$ cat src/rtl/stream_byte_swapper.sv
// stream_byte_swapper
//
// Streaming byte-order reversal stage for a valid/ready datapath. Each beat
// is split into groups of 2**in_size_log2 bytes and the byte order inside
// every group is reversed (output byte i = input byte i XOR (G-1)). Byte
// enables follow the same permutation. A group size larger than the bus is
// flagged on out_err, the beat passes through unchanged, and a saturating
// counter records how many such beats were accepted.
//
// The permutation is combinational on the input side. Storage is one output
// register plus one skid register, so the stage runs at one beat per cycle
// and in_ready is a plain register with no path from out_ready.
//
// Ports
//   clk, rst          clock, synchronous active-high reset
//   in_valid/in_ready input handshake
//   in_data           8*DATA_BYTES bits, byte 0 in [7:0]
//   in_keep           byte enables, bit i qualifies byte i
//   in_last           end of packet, passed through
//   in_size_log2      log2 of the swap group size in bytes
//   out_valid/out_ready output handshake
//   out_data/out_keep permuted data and enables
//   out_last          delayed in_last
//   out_err           beat carried an illegal in_size_log2
//   err_count         saturating count of accepted illegal beats
module stream_byte_swapper #(
    parameter int DATA_BYTES = 8,
    parameter int SW         = $clog2(DATA_BYTES) + 1,
    parameter int ERR_CNT_W  = 16
) (
    input  logic                    clk,
    input  logic                    rst,
    input  logic                    in_valid,
    output logic                    in_ready,
    input  logic [8*DATA_BYTES-1:0] in_data,
    input  logic [DATA_BYTES-1:0]   in_keep,
    input  logic                    in_last,
    input  logic [SW-1:0]           in_size_log2,
    output logic                    out_valid,
    input  logic                    out_ready,
    output logic [8*DATA_BYTES-1:0] out_data,
    output logic [DATA_BYTES-1:0]   out_keep,
    output logic                    out_last,
    output logic                    out_err,
    output logic [ERR_CNT_W-1:0]    err_count
);

    localparam int LG = $clog2(DATA_BYTES);
    localparam int DW = 8 * DATA_BYTES;

    // ------------------------------------------------------------------
    // Combinational permutation of the incoming beat
    // ------------------------------------------------------------------
    logic          size_ok;
    logic [LG-1:0] swp_mask;
    logic [LG-1:0] src;
    logic [DW-1:0] sw_data;
    logic [DATA_BYTES-1:0] sw_keep;

    assign size_ok = (in_size_log2 <= SW'(LG));

    // XOR mask is G-1; an illegal size forces identity mapping.
    always_comb begin
        swp_mask = '0;
        if (size_ok) begin
            swp_mask = LG'((32'd1 << in_size_log2) - 32'd1);
        end
    end

    always_comb begin
        sw_data = '0;
        sw_keep = '0;
        src     = '0;
        for (int i = 0; i < DATA_BYTES; i++) begin
            src                 = LG'(i) ^ swp_mask;
            sw_data[8*i +: 8]   = in_data[{src, 3'b000} +: 8];
            sw_keep[i]          = in_keep[src];
        end
    end

    // ------------------------------------------------------------------
    // Output register + skid register
    // ------------------------------------------------------------------
    logic                  out_valid_q, out_valid_d;
    logic [DW-1:0]         out_data_q,  out_data_d;
    logic [DATA_BYTES-1:0] out_keep_q,  out_keep_d;
    logic                  out_last_q,  out_last_d;
    logic                  out_err_q,   out_err_d;

    logic                  skid_valid_q, skid_valid_d;
    logic [DW-1:0]         skid_data_q,  skid_data_d;
    logic [DATA_BYTES-1:0] skid_keep_q,  skid_keep_d;
    logic                  skid_last_q,  skid_last_d;
    logic                  skid_err_q,   skid_err_d;

    logic                  in_ready_q,   in_ready_d;
    logic [ERR_CNT_W-1:0]  err_cnt_q,    err_cnt_d;

    logic acc;
    logic out_load;

    // in_ready_q always mirrors !skid_valid_q, so an accepted beat can never
    // coincide with the skid draining; the skid is either the load source or
    // the input is, never both.
    assign acc      = in_valid && in_ready_q;
    assign out_load = !out_valid_q || out_ready;

    always_comb begin
        out_valid_d  = out_valid_q;
        out_data_d   = out_data_q;
        out_keep_d   = out_keep_q;
        out_last_d   = out_last_q;
        out_err_d    = out_err_q;
        skid_valid_d = skid_valid_q;
        skid_data_d  = skid_data_q;
        skid_keep_d  = skid_keep_q;
        skid_last_d  = skid_last_q;
        skid_err_d   = skid_err_q;
        err_cnt_d    = err_cnt_q;

        if (out_load) begin
            if (skid_valid_q) begin
                out_valid_d  = 1'b1;
                out_data_d   = skid_data_q;
                out_keep_d   = skid_keep_q;
                out_last_d   = skid_last_q;
                out_err_d    = skid_err_q;
                skid_valid_d = 1'b0;
            end else if (acc) begin
                out_valid_d  = 1'b1;
                out_data_d   = sw_data;
                out_keep_d   = sw_keep;
                out_last_d   = in_last;
                out_err_d    = !size_ok;
            end else begin
                // Payload is left as-is; only the valid flag drops.
                out_valid_d  = 1'b0;
            end
        end else if (acc) begin
            // Output stalled and occupied: park the beat in the skid.
            skid_valid_d = 1'b1;
            skid_data_d  = sw_data;
            skid_keep_d  = sw_keep;
            skid_last_d  = in_last;
            skid_err_d   = !size_ok;
        end

        if (acc && !size_ok && (err_cnt_q != '1)) begin
            err_cnt_d = err_cnt_q + ERR_CNT_W'(1);
        end

        in_ready_d = !skid_valid_d;
    end

    always_ff @(posedge clk) begin
        if (rst) begin
            out_valid_q  <= 1'b0;
            out_data_q   <= '0;
            out_keep_q   <= '0;
            out_last_q   <= 1'b0;
            out_err_q    <= 1'b0;
            skid_valid_q <= 1'b0;
            skid_data_q  <= '0;
            skid_keep_q  <= '0;
            skid_last_q  <= 1'b0;
            skid_err_q   <= 1'b0;
            in_ready_q   <= 1'b1;
            err_cnt_q    <= '0;
        end else begin
            out_valid_q  <= out_valid_d;
            out_data_q   <= out_data_d;
            out_keep_q   <= out_keep_d;
            out_last_q   <= out_last_d;
            out_err_q    <= out_err_d;
            skid_valid_q <= skid_valid_d;
            skid_data_q  <= skid_data_d;
            skid_keep_q  <= skid_keep_d;
            skid_last_q  <= skid_last_d;
            skid_err_q   <= skid_err_d;
            in_ready_q   <= in_ready_d;
            err_cnt_q    <= err_cnt_d;
        end
    end

    // The register already holds 1 during reset so ready is up in the very
    // first cycle after release; the rst term only masks it while in reset.
    assign in_ready  = in_ready_q && !rst;
    assign out_valid = out_valid_q;
    assign out_data  = out_data_q;
    assign out_keep  = out_keep_q;
    assign out_last  = out_last_q;
    assign out_err   = out_err_q;
    assign err_count = err_cnt_q;

endmodule

$ cat config.mk
export PLATFORM = asap7
export DESIGN_NAME = stream_byte_swapper
export DESIGN_NICKNAME = d
export VERILOG_FILES = /design/src/rtl/stream_byte_swapper.sv
export SDC_FILE = /design/constraint.sdc
export NUM_CORES = 1
export LEC_CHECK = 0
export ABC_AREA = 1
export BUFFER_PORTS_ARGS = -buffer_cell BUFx4_ASAP7_75t_R
export CORE_MARGIN = 1.5
export CORE_UTILIZATION = 47
export CORNER = BC
export CTS_CLUSTER_DIAMETER = 30
export CTS_CLUSTER_SIZE = 8
export DETAILED_ROUTE_END_ITERATION = 7
export PLACE_DENSITY = 0.64
export RECOVER_POWER = 50
export SYNTH_ARGS = -nofsm -noshare
export SYNTH_HDL_FRONTEND = slang
export SYNTH_SLANG_ARGS = --single-unit
$ cat constraint.sdc
# times in ps, capacitances in fF
create_clock -name clk -period 220 [get_ports clk]
set_input_delay 22 -clock clk [delete_from_list [all_inputs] [get_ports clk]]
set_output_delay 22 -clock clk [all_outputs]
set_load 2 [all_outputs]
==> out/results.tsv, run 1 <==
metric	value	unit
overflow	0	
root_buffer	BUFx4	
numPortBuffers	172	
seq_area_frac_synth	26.7	%
final_nets	1771	
syn_inst	1562	
cts_made_buffers	17	
hold_class	input pin to flop	
worstMarginPinSlew	210	ps
cts_tree	built	
setup_tns	0	ps
io_pins	173	
postCtsSetupRepairBufs	0	
drv_cap	0	
maxSlewHeadroom	34.3	%
clk_latency	67	ps
drv_slew	0	
fill_cells	2114	
fin_crit_sh	98.5	%
fmax	4620	MHz
yosys.area_share.simple	19.5	%
wirelength	4.67	mm
rsz0062_at_grt	false	
p_leak	123	nW
seqCellArea	48.7	sq um
cellPowerDensity	16600	mW/mm^2
syn_nets	1643	
gp_congestion	0.562	
die_width	22.7	microns
grt_max_degree	149	
synth_comb_area_leader	compound AO/OA/AOI/OAI gates	
finalSetupViolations	0	
htree_num_levels	4	
grt_pass1_wl	7.10	mm
synth_warnings	1	
irDropWorstVdd	6410	uV
crit_required	274	ps
num_rows	72	
dieArea	515	sq um
min_period	217	ps
insertedDiodeCount	0	
clock-sinks	167	
syn2layout_area_growth	15.2	%
critPathLaunchType	flop	
synth.avg_cell_area	0.117	sq um
fin_area	210	sq um
vias	14100	
drc	0	
drt-initial-drc-count	213	
start_util	47.7	%
cp_max_fo	74	
syn-cell-area	182	sq um
synth_xor_area_share	0.704	%
synth_adder_area_share	0	%
cts-resized-gates	0	
ant_nets	0	
clock_skew	6.50	ps
wire_per_inst	2.53	microns
drive_gt1_share	25.2	%
viasPerCell	7.61	
dr.pass1.iters	4	
cts_buffer_depth	2	
ys_types	24	
whs	1.77	ps
synth_compound_area_share	43.4	%
core_area	382	sq um
crit_arrival	271	ps
die_y	22.7	microns
endpoint_kind	flop	
hpwlAfterDp	3.46	mm
synth_seq_cells	167	
multi_input_area	116	sq um
track_usage	10.9	%
path_clk_slew	15	ps
status	complete, no violations	
finalHoldViolations	0	
criticalPathCategory	flop to flop	
grt_pass1_vias	12900	
dpl-instance-area	203	sq um
timing repair:
action | in CTS | in global routing
hold buffers | 5 | 0
hold endpoints to repair | 7 | 0
endpoints found under the setup margin | 0 | 24
per-layer routing:
layer	track usage (%)	wire [microns]
M2	26.7	1900
M3	20.8	2190
M5	1.72	90
M4	4.01	489
M7	0	0
M6	0	0
worst max-delay path, stage by stage (launching register included):
cell and delay (ps):
DFFHQNx3 59, BUFx24 26, OA21x2 45, AOI21x1 9
where the power goes:
group          total (mW)  switching (mW)  internal [mW]
Combinational       0.984           0.564          0.420
Clock                1.21           0.526          0.682
Sequential           1.30          0.0515           1.25
Total                3.49            1.14           2.35
placed cells by master (no fill, tap or decap):
cell type	n
AOI21x1	243
OAI21x1	221
INVx1	185
BUFx4	173
DFFHQNx1	166
AO21x1	150
NAND2x1	121
NOR2x1	120
OA21x2	114
NOR3x1	48
AND2x2	27
BUFx3	22
BUFx6f	21
BUFx10	16
NAND3x1	15
BUFx24	9
XOR2x2	8
NOR2x2	7
BUFx2	7
INVx2	5
INVx3	4
NAND2x2	3
AND3x1	3
OR2x2	3
CKINVDCx5p33	2
INVx6	2
OA211x2	1
OR4x1	1
BUFx12	1
INVx5	1
CKINVDCx6p67	1
INVx8	1
BUFx16f	1
DFFHQNx3	1
final cells by class:
class                   instances  share of cell area, %
clock buffers                  21                   2.34
clock inverters                11                  0.841
well taps                     144                   2.00
repair buffers                229                   12.4
flip-flops and latches        167                   23.2
multi-input cells            1085                   55.2
inverters                     190                   3.99
flip-flops by register name, indices dropped and copies added, names as in the netlist:
signal        count
out_data         64
skid_data_q      64
err_count        16
out_keep          8
skid_keep_q       8
in_ready_q        1
out_err           1
out_last          1
out_valid         1
skid_err_q        1
skid_last_q       1
skid_valid_q      1
worst paths after layout:
| kind | end | start | depth (start not counted) | slack [ps] |
|---|---|---|---|---|
| worst min register to register | skid_err_q | skid_err_q | 1 | 37 |
| worst max-delay path | out_data[45] | skid_valid_q | 3 | 3 |
| worst min-delay path | err_count[11] | rst | 3 | 2 |
| worst max register to register | out_data[45] | skid_valid_q | 3 | 3 |
metrics by stage:
stage | std cells | power, mW | utilization (%) | setup WS, ps
CTS | 1846 | 3.50 | 54.9 | 19.5
detailed placement | 1809 | 2.32 | 53.0 | 15.9
global route | 1847 | 3.58 | 54.9 | 11.1
global placement | 1809 | 2.31 | 53.0 | 18.9
floorplan | 1562 | 2.06 | - | 21.7
finish | 1847 | 3.49 | 54.9 | 3.37
cells by family after synthesis:
family,Yosys count
simple gates,348
buf+inv,310
flops,167
compound gates,729
xor+xnor,8
Yosys cell counts (all sizes together):
| cell | instances | area [sq um] |
|---|---|---|
| NOR2 | 127 | 11.5 |
| OR2 | 3 | 0.262 |
| INV | 190 | 8.35 |
| AND2 | 27 | 2.36 |
| AOI21 | 243 | 28.3 |
| OA211 | 1 | 0.117 |
| AND3 | 3 | 0.262 |
| XOR2 | 8 | 1.28 |
| NOR3 | 48 | 7.70 |
| AO21 | 150 | 13.1 |
| OAI21 | 221 | 25.8 |
| OR4 | 1 | 0.102 |
| NAND3 | 15 | 2.41 |
| OA21 | 114 | 11.6 |
| DFFHQN | 167 | 48.7 |
| BUF | 120 | 9.30 |
| NAND2 | 124 | 11.0 |
Note: power is estimated with default switching activity, not from simulation.
==> inputs of run 2 (changes only) <==
--- a/config.mk
+++ b/config.mk
@@ -7,13 +7,15 @@
 export LEC_CHECK = 0
 export ABC_AREA = 1
 export BUFFER_PORTS_ARGS = -buffer_cell BUFx4_ASAP7_75t_R
+export CELL_PAD_IN_SITES_DETAIL_PLACEMENT = 1
+export CELL_PAD_IN_SITES_GLOBAL_PLACEMENT = 1
 export CORE_MARGIN = 1.5
-export CORE_UTILIZATION = 47
+export CORE_UTILIZATION = 46
 export CORNER = BC
 export CTS_CLUSTER_DIAMETER = 30
 export CTS_CLUSTER_SIZE = 8
 export DETAILED_ROUTE_END_ITERATION = 7
-export PLACE_DENSITY = 0.64
+export PLACE_DENSITY = 0.78
 export RECOVER_POWER = 50
 export SYNTH_ARGS = -nofsm -noshare
 export SYNTH_HDL_FRONTEND = slang
==> out/results.tsv, run 2 (synthesis gave the netlist of run 1 again) <==
metric	value	unit	change
status	complete, no violations		
switching_share	30.6	%	-2.1 points
insertedDiodeCount	0		unchanged
wl_m2	2.01	mm	+5.7%
irDropWorstVdd	7080	uV	+11%
path_clk_slew	13	ps	about the same
hold_class	input pin to flop		
setup_tns	0	ps	unchanged
cts_buffer_depth	2		unchanged
drc	0		unchanged
clock-sinks	167		unchanged
cts_made_buffers	17		unchanged
hpwlAfterDp	3.77	mm	+9.0%
worstMarginPinSlew	142	ps	-68.6 ps
crit_required	275	ps	about the same
finalSetupViolations	0		unchanged
p_int	2.54	mW	+8.0%
die_y	22.9	microns	+0.94%
final_common_cell	AOI21x1		
critPathSlowestCell	DFFHQNx3		
grt_pass1_wl	7.58	mm	+6.8%
cts_tree	built		
htree_num_levels	4		unchanged
cp_slowest_stage_delay	58	ps	about the same
viasPerCell	7.60		-0.10%
cp_max_fo	62		-16%
p_comb_share	26.9	%	-1.3 points
num_rows	73		+1.4%
wl_m4	424	microns	-13%
io_pins	173		unchanged
clk_latency	66	ps	-2 ps
gp_congestion	0.575		+2.2%
fmax	4690	MHz	+1.5%
grt_max_degree	124		-17%
clock_skew	3.73	ps	-2.77 ps
final_nets	1783		+0.68%
criticalPathCategory	flop to flop		
grt_pass1_vias	13600		+5.7%
ant_nets	0		unchanged
finalHoldViolations	0		unchanged
die_width	22.9	microns	+0.94%
drv_slew	0		unchanged
min_period	213	ps	-3.22 ps
maxSlewHeadroom	55.7	%	+21 points
numPortBuffers	172		unchanged
endpoint_kind	flop		
instances_no_fill	1861		+0.76%
start_util	46.5	%	-1.2 points
p_clk_share	37.5	%	+2.9 points
drv_cap	0		unchanged
seq_power_share	35.6	%	-1.6 points
placed_cells	1821		+0.66%
crit_chain	BUFx24 > BUFx3 > OA21x2 > AOI21x1		
dr.pass1.iters	4		unchanged
fill_cells	2813		+33%
drive_gt1_share	25.7	%	+0.41 points
track_usage	11.3	%	+0.38 points
drt-initial-drc-count	219		+2.8%
syn2layout_area_growth	15.6	%	
switching_power	1.12	mW	-1.8%
vias	14100		+0.65%
cellPowerDensity	17400	mW/mm^2	+4.5%
wirelength	4.95	mm	+5.9%
fin_crit_sh	97.0	%	-1.5 points
m3WireLength	2.41	mm	+10%
crit_arrival	268	ps	-3 ps
rsz0062_at_grt	false		
core_area	392	sq um	+2.5%
dieArea	524	sq um	+1.9%
wire_per_inst	2.66	microns	+5.1%
critPathLaunchType	flop		
postCtsSetupRepairBufs	0		unchanged
root_buffer	BUFx4		
p_leak	125	nW	+1.4%
cts-resized-gates	0		unchanged
mostFrequentLayoutCells	243 x AOI21x1, 221 x OAI21x1, 185 x INVx1		
overflow	0		unchanged
run 2: changes by cell type in the layout (fill, tap and decap cells not counted), sizes merged:
cell	delta
INV	-2
BUF	+17
CKINVDC	-3
run 2: area by class of cell:
type	count	area [sq um]	share of cell area [%]
multi-input combinational	1085	116	55.0
inverter	190	8.38	3.98
tap	146	4.26	2.02
clock inverter	6	0.612	0.291
clock buffer	26	6.49	3.08
timing repair buffer	241	26.2	12.5
sequential	167	48.7	23.1
run 2: metal layers:
metal  up-vias  GRT usage (%)  part of all wire [%]
M1        5465              -                     -
M2        7874           26.9                    41
M3         698           22.5                    49
M4         106           3.16                   8.6
M5           0           2.29                   2.0
M6           0              0                     0
M7           -              0                     0
run 2: final timing paths:
kind                start      endpoint  slack (ps)  depth (start not counted)
max          skid_valid_q   out_data[0]           7                          4
min              in_valid  skid_valid_q           6                          5
max reg2reg  skid_valid_q   out_data[0]           7                          4
min reg2reg    skid_err_q    skid_err_q          37                          1
run 2: timing repair:
item	4_1_cts	5_1_grt
hold buffers	7	0
endpoints found under the hold margin	24	0
endpoints found under the setup margin	0	48
run 2: metrics by stage:
stage	hold slack, ps	worst slack (ps)	cell area (sq um)	total power [mW]	util [%]
6_report	5.81	6.59	211	3.66	53.7
3_3_place_gp	35.5	15.5	203	2.31	51.8
2_1_floorplan	33.1	21.7	182	2.06	-
3_5_place_dp	36.7	14.4	203	2.32	51.8
5_1_grt	2.09	3.21	211	3.75	53.7
4_1_cts	3.17	18.5	210	3.67	53.7
run 2: power groups by stage:
stage / logic [mW] / clock network [mW] / registers, mW
2_1_floorplan: 0.734 / 0 / 1.32
6_report: 0.983 / 1.37 / 1.30
5_1_grt: 1.03 / 1.42 / 1.31
4_1_cts: 0.986 / 1.38 / 1.30
3_5_place_dp: 0.981 / 0 / 1.34
3_3_place_gp: 0.973 / 0 / 1.34
run 2: worst max-delay path: cells and delay by family, from the launching register on:
family | cells | cell delay [ps]
compound gates | 2 | 30
buf+inv | 2 | 70
flops | 1 | 58
==> inputs of run 3 (changes only) <==
--- a/config.mk
+++ b/config.mk
@@ -9,13 +9,12 @@
 export BUFFER_PORTS_ARGS = -buffer_cell BUFx4_ASAP7_75t_R
 export CELL_PAD_IN_SITES_DETAIL_PLACEMENT = 1
 export CELL_PAD_IN_SITES_GLOBAL_PLACEMENT = 1
-export CORE_MARGIN = 1.5
-export CORE_UTILIZATION = 46
+export CORE_UTILIZATION = 40
 export CORNER = BC
 export CTS_CLUSTER_DIAMETER = 30
 export CTS_CLUSTER_SIZE = 8
 export DETAILED_ROUTE_END_ITERATION = 7
-export PLACE_DENSITY = 0.78
+export PLACE_DENSITY = 0.69
 export RECOVER_POWER = 50
 export SYNTH_ARGS = -nofsm -noshare
 export SYNTH_HDL_FRONTEND = slang
==> out/results.tsv, run 3 (synthesis gave the netlist of run 1 again) <==
metric	value	unit	change
htree_num_levels	4		unchanged
postCtsSetupRepairBufs	0		unchanged
fmax	4710	MHz	+0.61%
dr.pass1.iters	3		-1
setup_slack	7.88	ps	+1.29 ps
p_leak	123	nW	-1.4%
cts_tree	built		
setup_tns	0	ps	unchanged
cts_made_buffers	17		unchanged
vias	14100		-0.57%
drv_cap	0		unchanged
die_y	23.3	microns	+1.9%
wl_m4	387	microns	-8.7%
drc	0		unchanged
fill_cells	2984		+6.1%
root_buffer	BUFx8		
cp_max_fo	67		+8.1%
whs	2.92	ps	-2.90 ps
drt-initial-drc-count	212		-3.2%
io_pins	173		unchanged
insertedDiodeCount	0		unchanged
place_ws	12.4	ps	-2.04 ps
start_util	40.7	%	-5.9 points
regToRegSetupSlack	8	ps	about the same
overflow	0		unchanged
wirelength	4.95	mm	about the same
syn2layout_area_growth	15.3	%	
drv_slew	0		unchanged
status	complete, no violations		
clk_latency	62	ps	-3 ps
final_nets	1780		-0.17%
final_common_cell	AOI21x1		
endpoint_kind	flop		
critPathLaunchType	flop		
die_width	23.3	microns	+1.9%
hpwlAfterDp	3.76	mm	-0.18%
finalHoldViolations	0		unchanged
crit_required	271	ps	-4 ps
grt_pass1_wl	7.55	mm	-0.38%
track_usage	11.3	%	-0.049 points
instances_no_fill	1868		+0.38%
maxSlewHeadroom	38.1	%	-18 points
viasPerCell	7.53		-0.94%
ant_nets	0		unchanged
wl_m2	2.11	mm	+5.1%
cts-resized-gates	0		unchanged
mostFrequentLayoutCells	243 x AOI21x1, 221 x OAI21x1, 185 x INVx1		
criticalPathCategory	flop to flop		
clock-sinks	167		unchanged
finalSetupViolations	0		unchanged
dieArea	545	sq um	+3.9%
fin_crit_sh	96.4	%	-0.58 points
path_clk_slew	11	ps	-3 ps
drive_gt1_share	25.5	%	-0.13 points
gp_congestion	0.576		+0.17%
num_rows	78		+6.8%
grt_pass1_vias	13500		-0.84%
crit_arrival	263	ps	-5 ps
power	3.72	mW	+1.8%
irDropWorstVdd	8190	uV	+16%
core_area	448	sq um	+14%
clock_skew	5.66	ps	+1.93 ps
worstMarginPinSlew	198	ps	+56.5 ps
grt_max_degree	75		-40%
rsz0062_at_grt	false		
m3WireLength	2.34	mm	-2.8%
cellPowerDensity	17700	mW/mm^2	+2.0%
placed_cells	1830		+0.49%
cts_buffer_depth	2		unchanged
hold_class	input pin to flop		
numPortBuffers	172		unchanged
min_period	212	ps	-1.29 ps
wire_per_inst	2.65	microns	-0.31%
==> run 3: cell type report <==
class                           count  area [sq um]  area share [%]
Multi-Input combinational cell   1085           116            55.1
Sequential cell                   167          48.7            23.2
Timing Repair Buffer              238          25.2            12.0
Inverter                          190          8.38            3.99
Clock buffer                       28          7.09            3.37
Tap cell                          156          4.55            2.17
Clock inverter                      4         0.335           0.160
==> run 3: path summary, 6_finish.rpt <==
check | to | from | depth (start not counted)
setup reg to reg | out_keep[7] | skid_valid_q | 3
hold / removal | skid_valid_q | out_ready | 4
hold reg to reg | skid_err_q | skid_err_q | 1
setup / recovery | out_keep[7] | skid_valid_q | 3
==> run 3: routing by layer <==
| layer | global-route usage (%) | part of all wire (%) | vias to the layer above |
|---|---|---|---|
| M1 | - | - | 5459 |
| M2 | 27.5 | 43 | 7905 |
| M3 | 21.6 | 47 | 584 |
| M4 | 3.54 | 7.8 | 115 |
| M5 | 2.33 | 2.1 | 0 |
| M6 | 0 | 0 | 0 |
| M7 | 0 | 0 | - |
==> run 3: repair_timing <==
action | in CTS | in global routing
hold buffers | 6 | 0
setup endpoints to repair | 0 | 0
endpoints found under the hold margin | 17 | 0
==> run 3: worst max-delay path: stages, from the launching register on <==
cell,delay (ps)
DFFHQNx3,60
BUFx6f,28
OA21x2,44
AOI21x1,8
==> run 3: where the power goes <==
group	switching [mW]	internal, mW
Combinational	0.567	0.414
Clock	0.521	0.913
Sequential	0.0527	1.25
Total	1.14	2.58
==> run 3: metrics by stage <==
stage / instance area (sq um) / utilization, %
global route: 210 / 46.9
CTS: 210 / 47.0
detailed placement: 203 / 45.2
global placement: 203 / 45.2
floorplan: 182 / -
finish: 210 / 46.9
